<file path="src/rtl/signed_bcd_decoder.sv">
// Signed 16-bit binary to sign + 5-digit BCD, one double-dabble step per cycle.
// Define SIGNED_BCD_SAT_EN to clamp -32768 to 32767 and expose out_sat.
module signed_bcd_decoder (
    input  logic        clk,
    input  logic        rst,
    input  logic        in_valid,
    output logic        in_ready,
    input  logic [15:0] in_num,
    output logic        out_valid,
    input  logic        out_ready,
    output logic        out_neg,
    output logic [19:0] out_bcd
`ifdef SIGNED_BCD_SAT_EN
    ,
    output logic        out_sat
`endif
);

    typedef enum logic [1:0] {
        IDLE,
        CONV,
        DONE
    } state_t;

    state_t      state_q, state_d;
    logic [15:0] mag_q, mag_d;
    logic [19:0] acc_q, acc_d;
    logic [3:0]  step_q, step_d;
    logic        neg_q, neg_d;
    logic        load_out;
    logic [19:0] acc_adj;
    logic [35:0] shifted;
    logic [19:0] acc_step;
    logic [15:0] mag_step;
    logic [19:0] bcd_final;

`ifdef SIGNED_BCD_SAT_EN
    logic sat_q, sat_d;
    logic out_sat_q;
`endif

    function automatic logic [19:0] dabble_adj(input logic [19:0] b);
        logic [19:0] r;
        r = b;
        for (int d = 0; d < 5; d++) begin
            if (b[d*4 +: 4] >= 4'd5)
                r[d*4 +: 4] = b[d*4 +: 4] + 4'd3;
        end
        return r;
    endfunction

    always_comb begin
        acc_adj  = dabble_adj(acc_q);
        shifted  = {acc_adj, mag_q} << 1;
        acc_step = shifted[35:16];
        mag_step = shifted[15:0];
    end

    always_comb begin
        state_d  = state_q;
        mag_d    = mag_q;
        acc_d    = acc_q;
        step_d   = step_q;
        neg_d    = neg_q;
        load_out = 1'b0;
`ifdef SIGNED_BCD_SAT_EN
        sat_d    = sat_q;
`endif
        unique case (state_q)
            IDLE: begin
                if (in_valid) begin
                    state_d = CONV;
                    neg_d   = in_num[15];
                    // 0x8000 negates to itself, which reads as 32768 unsigned
                    mag_d   = in_num[15] ? (~in_num + 16'd1) : in_num;
                    acc_d   = 20'h0;
                    step_d  = 4'd0;
`ifdef SIGNED_BCD_SAT_EN
                    sat_d   = (in_num == 16'h8000);
`endif
                end
            end
            CONV: begin
                acc_d  = acc_step;
                mag_d  = mag_step;
                step_d = step_q + 4'd1;
                if (step_q == 4'd15) begin
                    state_d  = DONE;
                    load_out = 1'b1;
                end
            end
            DONE: begin
                if (out_ready)
                    state_d = IDLE;
            end
            default: state_d = IDLE;
        endcase
    end

`ifdef SIGNED_BCD_SAT_EN
    assign bcd_final = sat_q ? 20'h32767 : acc_step;
`else
    assign bcd_final = acc_step;
`endif

    always_ff @(posedge clk) begin
        if (rst) begin
            state_q <= IDLE;
            mag_q   <= 16'h0;
            acc_q   <= 20'h0;
            step_q  <= 4'd0;
            neg_q   <= 1'b0;
`ifdef SIGNED_BCD_SAT_EN
            sat_q   <= 1'b0;
`endif
        end else begin
            state_q <= state_d;
            mag_q   <= mag_d;
            acc_q   <= acc_d;
            step_q  <= step_d;
            neg_q   <= neg_d;
`ifdef SIGNED_BCD_SAT_EN
            sat_q   <= sat_d;
`endif
        end
    end

    // Result registers move only when a conversion lands in DONE
    always_ff @(posedge clk) begin
        if (rst) begin
            out_neg   <= 1'b0;
            out_bcd   <= 20'h0;
`ifdef SIGNED_BCD_SAT_EN
            out_sat_q <= 1'b0;
`endif
        end else if (load_out) begin
            out_neg   <= neg_q;
            out_bcd   <= bcd_final;
`ifdef SIGNED_BCD_SAT_EN
            out_sat_q <= sat_q;
`endif
        end
    end

`ifdef SIGNED_BCD_SAT_EN
    assign out_sat = out_sat_q;
`endif

    assign in_ready  = (state_q == IDLE);
    assign out_valid = (state_q == DONE);

endmodule

</file>
<file path="config.mk">
export PLATFORM = ihp-sg13g2
export DESIGN_NAME = signed_bcd_decoder
export DESIGN_NICKNAME = d
export VERILOG_FILES = /design/src/rtl/signed_bcd_decoder.sv
export SDC_FILE = /design/constraint.sdc
export NUM_CORES = 1
export LEC_CHECK = 0
export ABC_AREA = 1
export BUFFER_PORTS_ARGS = -buffer_cell sg13g2_buf_2
export CAP_MARGIN = 20
export CORE_MARGIN = 24
export CORE_UTILIZATION = 61
export CTS_BUF_LIST = sg13g2_buf_4 sg13g2_buf_8 sg13g2_buf_16
export CTS_CLUSTER_SIZE = 8
export DETAILED_ROUTE_END_ITERATION = 8
export GPL_TIMING_DRIVEN = 0
export PLACE_DENSITY = 0.85
export SKIP_LAST_GASP = 1
export SLEW_MARGIN = 40
export SYNTH_ARGS = -nofsm -noshare
export SYNTH_HDL_FRONTEND = slang
export SYNTH_SLANG_ARGS = --single-unit
</file>
<file path="constraint.sdc">
create_clock -name clk -period 2.8 [get_ports clk]
set_input_delay 0.28 -clock clk [delete_from_list [all_inputs] [get_ports clk]]
set_output_delay 0.28 -clock clk [all_outputs]
set_load 0.02 [all_outputs]
</file>
==> reports/metrics.csv, run 1 <==
metric,value,unit
status,"complete, but fails checks",
violations,fanout limit,
grt_max_degree,17,
post-route-util,0.8334,
reg2reg_slack,0.81,ns
seq_area_frac_synth,0.5157,
synth_most_common_cell,nand2_1,
hold_end,state_q[1],
fin_crit_sh,0.7112,
io_pins,43,
hpwlAfterDp,10080,µm
gp_congestion,0.5013,
p_comb_frac,0.049,
tightest_slew,0.3235,ns
timing.rr.end,out_bcd[9],
ys_top_cells_by_count,"76 x nand2_1, 69 x a21oi_1, 64 x dfrbpq_1",
multi_input_area,2569,µm²
yosysWarnings,1,
clk_latency,0.45,ns
core_area,9390,µm²
rsz0062_at_grt,no,
seqPwrFrac,0.493,
synth.distinct_cells,21,
clk_pin_slew_worst_paths,0.03,ns
wl_metal2,7193,µm
endpoint_kind,flip-flop,
hold_class,in2reg,
vias,3193,
hold_depth,3,
postRouteAntennaNets,0,
die_h,147.8,µm
die_area,21860,µm²
rows,25,
area_delta_synth_final,28.71,%
synthTopCellsByArea,"dfrbpq_1 52%, a21oi_1 10%, nand2_1 9.1%",
grt_pass1_wl,20830,µm
grt_remaining_overflow,0,
die_w,147.8,µm
p_sw,0.4036,mW
post-cts-setup-buffer-count,0,
yosysTopAreaCell,dfrbpq_1,
critPathArrivalTime,2.31,ns
netlist.area_leader.share,0.5157,
power_frac_clock,0.458,
io_buffer_count,41,
ir_worst_vdd,3381,µV
ctsResizeCount,0,
cts_tree,built,
cts_buffers,17,
via_per_inst,5.784,
relSlewSlack,0.8710,
nets,574,
layout.cells.non_filler,552,
finalSetupTns,0,ns
worstSetupPathType,reg2reg,
skew,0.006664,ns
drive_gt1_frac,0.1141,
route.detailed.drc,0,
drv_fanout,1,
start_kind,flip-flop,
finalSetupViolCount,0,
synth_area_per_cell,14.90,µm²
post_dp_cell_area,7069,µm²
hold_viol_final,0,
synth_flop_cell,dfrbpq_1,
n_antenna_cell,0,
power_density,329.9,nW/µm²
drv_slew,0,
holdWs,0.04790,ns
wl_per_cell,23.93,µm
regArea,3135,µm²
placedCellCount,534,
r2r_start,state_q[0],
start_util,0.6475,
syn_area,6080,µm²
taps,0,
min-delay-start,out_ready,
cts_max_path_buffers,2,
drt_iter0_markers,322,
rr_worst_depth,11,
fmax,502.2,MHz
grtUsageTotal,0.08587,
metal4_length,812,µm
dr.pass1.iters,6,
filler_cell_count,361,
p_leak,151.1,nW
fin_area,7826,µm²
fin_crit,1.991,ns
path_max_fanout,8,
dr_wl_metal3,5203,µm
drt-total-wl,13210,µm
internal-power,2.178,mW
grt_pass1_vias,3127,
synth_seq_cells,64,
cts.root.buffer_cell,buf_4,
maxCapViolCount,0,
cts_sinks,64,
antenna_found_initial,0,
critPathRequiredTime,3.12,ns
synthCells,408,
swShare,0.1563,
h-tree-depth,4,
-- registers in the layout (all words and copies together) (netlist names) --
register / count
acc_q: 20
mag_q: 16
neg_q: 1
out_bcd: 20
out_neg: 1
state_q: 2
step_q: 4
-- worst max-delay path by stage --
stage | slack, ns | endpoint | from
2_1_floorplan | 1.44 | mag_q[15] | in_num[0]
3_3_place_gp | 1.16 | mag_q[15] | in_num[0]
3_5_place_dp | 0.90 | out_bcd[10] | state_q[0]
4_1_cts | 0.82 | out_bcd[9] | state_q[0]
5_1_grt | 0.62 | out_bcd[9] | state_q[0]
6_report | 0.81 | out_bcd[9] | state_q[0]
-- cell families after synthesis --
kind of cell              count (synthesis)  share of synthesized area
AOI/OAI and AO/OA                       128                     0.2002
xor gates and xnor gates                 20                    0.04775
DFF                                      64                     0.5157
and+or+nand+nor                         136                     0.1746
other                                     1                   0.001194
buffers and inverters                    59                    0.06058
-- what timing repair did --
action | CTS | global route
hold endpoints to repair | 1 | 0
endpoints found under the setup margin | 0 | 0
hold buffers | 1 | 0
-- stage by stage --
step,power [mW],worst slack (ns)
3_3_place_gp,1.391,1.159
4_1_cts,2.588,0.8225
5_1_grt,2.646,0.6218
6_report,2.582,0.8087
3_5_place_dp,1.405,0.8978
2_1_floorplan,1.359,1.436
-- metal layers --
layer | up-vias | part of all wire | global-route usage
Metal5 | - | 0 | 0
Metal4 | 0 | 0.061 | 0.003793
Metal1 | 1619 | - | -
Metal2 | 1424 | 0.54 | 0.2268
Metal3 | 150 | 0.39 | 0.1253
-- layout make-up --
cell class,instances,share of cell area
sequential,64,0.4006
multi-input combinational,284,0.3283
clock buffer,17,0.09460
timing repair buffer,64,0.07002
tie,64,0.05936
inverter,38,0.02643
buffer,21,0.02064
-- critical path, stage by stage, from the launching register on --
cell and delay [ns]:
dfrbpq_1 0.25, inv_1 0.11, nor2_1 0.08, buf_2 0.10, buf_1 0.16, inv_1 0.17, nor2_1 0.14, buf_1 0.14
buf_1 0.22, buf_1 0.16, buf_1 0.20, a21oi_1 0.13
-- power groups by stage --
stage                     logic (mW)  registers, mW  clock network (mW)
after floorplan               0.0758           1.28                   0
after global placement         0.106           1.28                   0
after detailed placement       0.119           1.29                   0
after CTS                      0.123           1.27                1.19
after global routing           0.140           1.27                1.23
final                          0.125           1.27                1.18
-- layout by cell type (no fill, tap or decap), drive strengths merged --
master | synthesis | final
nand2 | 76 | 76
tiehi | 1 | 64
nor2b | 1 | 1
nand3 | 6 | 6
nand4 | 3 | 3
buf | 21 | 101
dlygate4sd3 | 0 | 1
nor3 | 6 | 6
o21ai | 40 | 40
xnor2 | 11 | 11
dfrbpq | 64 | 64
a22oi | 7 | 7
nand2b | 12 | 12
xor2 | 9 | 9
a21oi | 69 | 69
inv | 38 | 38
a21o | 12 | 12
nor2 | 32 | 32
(Power assumes the default switching activity.)
==> run 2: changes to the inputs <==
--- a/config.mk
+++ b/config.mk
@@ -9,12 +9,12 @@
 export BUFFER_PORTS_ARGS = -buffer_cell sg13g2_buf_2
 export CAP_MARGIN = 20
 export CORE_MARGIN = 24
-export CORE_UTILIZATION = 61
+export CORE_UTILIZATION = 58
 export CTS_BUF_LIST = sg13g2_buf_4 sg13g2_buf_8 sg13g2_buf_16
 export CTS_CLUSTER_SIZE = 8
 export DETAILED_ROUTE_END_ITERATION = 8
 export GPL_TIMING_DRIVEN = 0
-export PLACE_DENSITY = 0.85
+export PLACE_DENSITY = 0.82
 export SKIP_LAST_GASP = 1
 export SLEW_MARGIN = 40
 export SYNTH_ARGS = -nofsm -noshare
==> constraint.sdc (replaced) <==
create_clock -name clk -period 1.9 [get_ports clk]
set_input_delay 0.19 -clock clk [delete_from_list [all_inputs] [get_ports clk]]
set_output_delay 0.19 -clock clk [all_outputs]
set_load 0.02 [all_outputs]
==> reports/metrics.csv, run 2 (synthesis gave the netlist of run 1 again) <==
metric,value,unit,change
die_h,150.4,µm,+1.7%
p_sw,0.6070,mW,+50%
internal-power,3.215,mW,+48%
cts_max_path_buffers,2,,unchanged
crit_top_cell,buf_1,,
fin_crit_sh,0.9032,,+0.1920
final_common_cell,nand2_1,,
pre_cts_ws,0.02259,ns,-0.8752 ns
antenna_found_initial,0,,unchanged
rsz0062_at_grt,no,,
top_regs,"acc_q: 20 flops, out_bcd: 20 flops, mag_q: 16 flops",,
power_density,484.8,nW/µm²,+47%
hold_viol_final,0,,unchanged
metal4_length,711,µm,-12%
drv_fanout,1,,unchanged
cts.root.buffer_cell,buf_4,,
via_per_inst,5.650,,-2.3%
grt_remaining_overflow,0,,unchanged
layout.cells.non_filler,555,,+0.54%
drt_iter0_markers,286,,-11%
p_comb_frac,0.049,,about the same
drive_gt1_frac,0.1225,,+0.008392
worstSetupPathType,reg2reg,,
critPathArrivalTime,2.04,ns,-0.27 ns
gp_congestion,0.4869,,-2.9%
placedCellCount,534,,unchanged
ir_worst_vdd,10680,µV,+220%
rows,26,,+4.0%
start_util,0.6051,,-0.04244
grt_pass1_wl,20380,µm,-2.2%
nets,577,,+0.52%
vias,3136,,-1.8%
violations,fanout limit,,
grtUsageTotal,0.08177,,-0.004099
setup_ws,0.1839,ns,-0.6248 ns
drt-total-wl,12900,µm,-2.3%
route.detailed.drc,0,,unchanged
wl_per_cell,23.24,µm,-2.9%
endpoint_kind,flip-flop,,
post-cts-setup-buffer-count,0,,unchanged
grt_max_degree,17,,unchanged
path_max_fanout,8,,unchanged
power_frac_clock,0.460,,+0.002
clk_latency,0.46,ns,about the same
crit_buf_inv,7,,-1
crit_family,buffers and inverters,,
relSlewSlack,0.8689,,-0.002125
cts_tree,built,,
fmax,582.7,MHz,+16%
finalSetupViolCount,0,,unchanged
maxCapViolCount,0,,unchanged
postRouteAntennaNets,0,,unchanged
core_area,10050,µm²,+7.0%
drv_slew,0,,unchanged
seqPwrFrac,0.491,,-0.002
hold_class,in2reg,,
dr.pass1.iters,4,,-2
io_buffer_count,41,,unchanged
clk_pin_slew_worst_paths,0.03,ns,about the same
swShare,0.1588,,+0.002461
fin_crit,1.716,ns,-0.2752 ns
final_cell_mix,"76 x nand2_1, 69 x a21oi_1, 64 x dfrbpq_1, 64 x tiehi, 45 x buf_2",,
slowest_delay,0.23,ns,-0.02 ns
path_cells,inv_1 -> nor2_1 -> buf_2 -> buf_2 -> nor2_2 -> buf_1 -> buf_1 -> buf_1 -> buf_1 -> nand2_1 -> a21oi_1,,
grt_pass1_vias,3115,,-0.38%
status,"complete, but fails checks",,
p_leak,190.3,nW,+26%
cts_buffers,17,,unchanged
cts_sinks,64,,unchanged
worst_path_max_delay_cell,dfrbpq_1,,
tightest_slew,0.3288,ns,+0.005328 ns
area_delta_synth_final,29.69,%,
io_pins,43,,unchanged
p_total,3.822,mW,+48%
finalSetupTns,0,ns,unchanged
h-tree-depth,4,,unchanged
die_area,22620,µm²,+3.5%
taps,0,,unchanged
dr_wl_metal3,5188,µm,-0.29%
wl_metal2,6998,µm,-2.7%
skew,0.004508,ns,-0.002156 ns
start_kind,flip-flop,,
n_antenna_cell,0,,unchanged
hpwlAfterDp,9688,µm,-3.9%
critPathRequiredTime,2.23,ns,-0.89 ns
die_w,150.4,µm,+1.7%
[run 2: changes by cell type in the layout (fill, tap and decap cells not counted)]
cell	change
nor2_2	+1
inv_1	-1
buf_1	-3
dlygate4sd3_1	+3
buf_2	+3
inv_2	+1
nor2_1	-1
[run 2: cell type report]
| cell class | count | area, µm² |
|---|---|---|
| plain buffers | 21 | 161.5 |
| clock buffers | 17 | 740.3 |
| fillers | 409 | 2163 |
| inverters | 38 | 208.7 |
| multi-input cells | 284 | 2573 |
| flip-flops and latches | 64 | 3135 |
| tie cells | 64 | 464.5 |
| repair buffers | 67 | 602.4 |
[run 2: final timing paths]
kind                   start  slack, ns         to  cells after the start
setup / recovery  state_q[0]       0.18   mag_q[8]                     11
hold / removal    in_num[12]       0.03  mag_q[12]                      4
hold reg to reg    step_q[2]       0.30  step_q[2]                      2
setup reg to reg  state_q[0]       0.18   mag_q[8]                     11
[run 2: repair_timing]
action                     in CTS  in global routing
hold endpoints to repair        4                  0
setup endpoints to repair       8                 18
hold buffers                    4                  0
gates resized for setup         1                  4
[run 2: worst register-to-register path: cells and delay by family (launching register included)]
kind                   cells  stage delay, ns
DFF                        1            0.23
AOI/OAI and AO/OA          1            0.08
and+or+nand+nor            3            0.28
buffers and inverters      7            1.01
[run 2: power by group through the flow]
stage / sequential [mW] / combinational [mW] / clock, mW
final: 1.88 / 0.187 / 1.76
after global routing: 1.88 / 0.209 / 1.84
after CTS: 1.88 / 0.181 / 1.78
after detailed placement: 1.89 / 0.173 / 0
after global placement: 1.89 / 0.157 / 0
after floorplan: 1.89 / 0.112 / 0
[run 2: per-stage QoR]
stage	instance area, µm²	hold WS, ns	util
4_1_cts	7876	0.02798	0.7839
5_1_grt	7885	0.02828	0.7848
2_1_floorplan	6537	0.2646	-
3_3_place_gp	6909	0.2724	0.6876
6_report	7885	0.03473	0.7848
3_5_place_dp	7069	0.2800	0.7035
[run 2: layer usage]
layer / part of all wire / GRT usage
Metal5: 0 / 0
Metal4: 0.055 / 0.0006177
Metal3: 0.40 / 0.1187
Metal2: 0.54 / 0.2197
==> run 3: changes to the inputs <==
--- a/config.mk
+++ b/config.mk
@@ -14,9 +14,8 @@
 export CTS_CLUSTER_SIZE = 8
 export DETAILED_ROUTE_END_ITERATION = 8
 export GPL_TIMING_DRIVEN = 0
-export PLACE_DENSITY = 0.82
+export PLACE_DENSITY = 0.93
 export SKIP_LAST_GASP = 1
-export SLEW_MARGIN = 40
 export SYNTH_ARGS = -nofsm -noshare
 export SYNTH_HDL_FRONTEND = slang
 export SYNTH_SLANG_ARGS = --single-unit
==> reports/metrics.csv, run 3 (synthesis gave the netlist of run 1 again) <==
metric,value,unit,change
wl_per_cell,26.18,µm,+13%
cts_buffers,17,,unchanged
filler_cell_count,371,,-9.3%
swShare,0.1615,,+0.002752
hold_depth,5,,+1
drive_gt1_frac,0.1243,,+0.001802
die_w,150.4,µm,unchanged
drt_iter0_markers,428,,+50%
internal-power,3.217,mW,about the same
core_area,10050,µm²,unchanged
p_leak,195.9,nW,+2.9%
p_sw,0.6198,mW,+2.1%
endpoint_kind,flip-flop,,
hold_class,in2reg,,
status,"complete, but fails checks",,
seqPwrFrac,0.489,,-0.002
setup_ws,0.1287,ns,-0.05519 ns
p_comb_frac,0.051,,+0.002
fin_crit_sh,0.9323,,+0.02905
fmax,564.6,MHz,-3.1%
critPathRequiredTime,2.23,ns,about the same
reg2reg_slack,0.13,ns,-0.06 ns
r2r_start,state_q[0],,
min-delay-start,in_num[13],,
grt_pass1_wl,22880,µm,+12%
pre_cts_ws,-0.07658,ns,-0.09917 ns
post_dp_cell_area,7069,µm²,unchanged
final_cell_mix,"76 x nand2_1, 69 x a21oi_1, 64 x dfrbpq_1, 64 x tiehi, 45 x buf_2",,
vias,3538,,+13%
cts_tree,built,,
skew,0.008091,ns,+0.003582 ns
path_max_fanout,8,,unchanged
via_per_inst,6.375,,+13%
violations,fanout limit,,
rows,26,,unchanged
hold_end,mag_q[13],,
fin_area,7887,µm²,about the same
taps,0,,unchanged
nets,577,,unchanged
power_frac_clock,0.460,,about the same
dr.pass1.iters,5,,+1
worstSetupPathType,reg2reg,,
gp_congestion,0.4706,,-3.3%
relSlewSlack,0.8676,,-0.001262
clk_pin_slew_worst_paths,0.03,ns,about the same
maxCapViolCount,0,,unchanged
start_kind,flip-flop,,
drv_fanout,1,,unchanged
regArea,3135,µm²,unchanged
die_h,150.4,µm,unchanged
drv_slew,0,,unchanged
drt-total-wl,14530,µm,+13%
timing.rr.end,out_bcd[9],,
critPathArrivalTime,2.10,ns,+0.06 ns
grt_pass1_vias,3348,,+7.5%
grt_remaining_overflow,0,,unchanged
grt_max_degree,17,,unchanged
worst_path_max_delay_cell,dfrbpq_1,,
area_delta_synth_final,29.72,%,about the same
fin_crit,1.771,ns,+0.05519 ns
finalSetupViolCount,0,,unchanged
finalSetupTns,0,ns,unchanged
n_antenna_cell,0,,unchanged
h-tree-depth,4,,unchanged
hold_viol_final,0,,unchanged
path_cells,inv_2 -> nor2_1 -> buf_2 -> buf_2 -> inv_2 -> nor2_1 -> buf_1 -> buf_2 -> buf_1 -> buf_2 -> a21oi_1,,
p_total,3.837,mW,+0.37%
top_regs,"acc_q: 20 flops, out_bcd: 20 flops, mag_q: 16 flops",,
io_pins,43,,unchanged
postRouteAntennaNets,0,,unchanged
hpwlAfterDp,10100,µm,+4.3%
slowest_delay,0.25,ns,+0.02 ns
tightest_slew,0.3319,ns,+0.003165 ns
antenna_found_initial,0,,unchanged
die_area,22620,µm²,unchanged
io_buffer_count,41,,unchanged
multi_input_area,2573,µm²,unchanged
rr_worst_depth,11,,unchanged
route.detailed.drc,0,,unchanged
final_common_cell,nand2_1,,
power_density,486.4,nW/µm²,+0.35%
grtUsageTotal,0.09302,,+0.01125
cts_max_path_buffers,2,,unchanged
crit_top_cell,buf_2,,
clk_latency,0.46,ns,about the same
cts_sinks,64,,unchanged
cts.root.buffer_cell,buf_4,,
ir_worst_vdd,4835,µV,-55%
start_util,0.6051,,unchanged
-- run 3: changes by cell type in the layout (fill, tap and decap cells not counted) --
cell	previous run	this run
inv_1	37	36
inv_2	1	2
-- run 3: worst max path at each step --
stage,start,end,slack (ns)
final,state_q[0],out_bcd[9],0.13
after floorplan,in_num[0],mag_q[15],0.63
after global routing,state_q[0],out_bcd[10],-0.008
after global placement,state_q[0],out_bcd[18],0.36
after CTS,state_q[0],out_bcd[18],0.0006
after detailed placement,state_q[0],out_bcd[5],-0.08
-- run 3: cell type report --
cell class / instances / share of cell area
multi-input cells: 284 / 0.3262
clock buffers: 17 / 0.09386
tie cells: 64 / 0.05889
plain buffers: 21 / 0.02047
repair buffers: 67 / 0.07637
flip-flops and latches: 64 / 0.3975
inverters: 38 / 0.02669
-- run 3: power groups by stage --
| stage | Sequential (mW) | Combinational [mW] | Clock [mW] |
|---|---|---|---|
| after floorplan | 1.89 | 0.112 | 0 |
| after global routing | 1.88 | 0.217 | 1.85 |
| final | 1.88 | 0.195 | 1.76 |
| after CTS | 1.88 | 0.186 | 1.78 |
| after global placement | 1.89 | 0.155 | 0 |
| after detailed placement | 1.89 | 0.176 | 0 |
-- run 3: critical path, delay by kind of cell, from the launching register on --
family	cells	cell delay (ns)
AOI/OAI and AO/OA	1	0.09
buffers and inverters	8	1.11
DFF	1	0.25
and+or+nand+nor	2	0.19
-- run 3: metrics by stage --
stage,hold slack [ns],std cells,util
after floorplan,0.2646,471,-
after global placement,0.2753,512,0.6876
after detailed placement,0.2852,534,0.7035
after CTS,0.03205,555,0.7840
after global routing,0.05089,555,0.7849
final,0.05216,555,0.7849
-- run 3: per-layer routing --
metal   part of all wire  routed length, µm  up-vias  GRT usage
Metal1                 -                  -     1638          -
Metal3              0.37               5333      288     0.1193
Metal5            0.0058                 84        -          0
Metal4              0.12               1724       16   0.009883
Metal2              0.51               7390     1596     0.2611
-- run 3: timing repair --
action / 4_1_cts / 5_1_grt
hold buffers: 4 / 0
hold endpoints to repair: 4 / 0
setup buffers: 0 / 0
endpoints found under the setup margin: 8 / 26
pin swaps: 0 / 0
resized for setup: 2 / 4
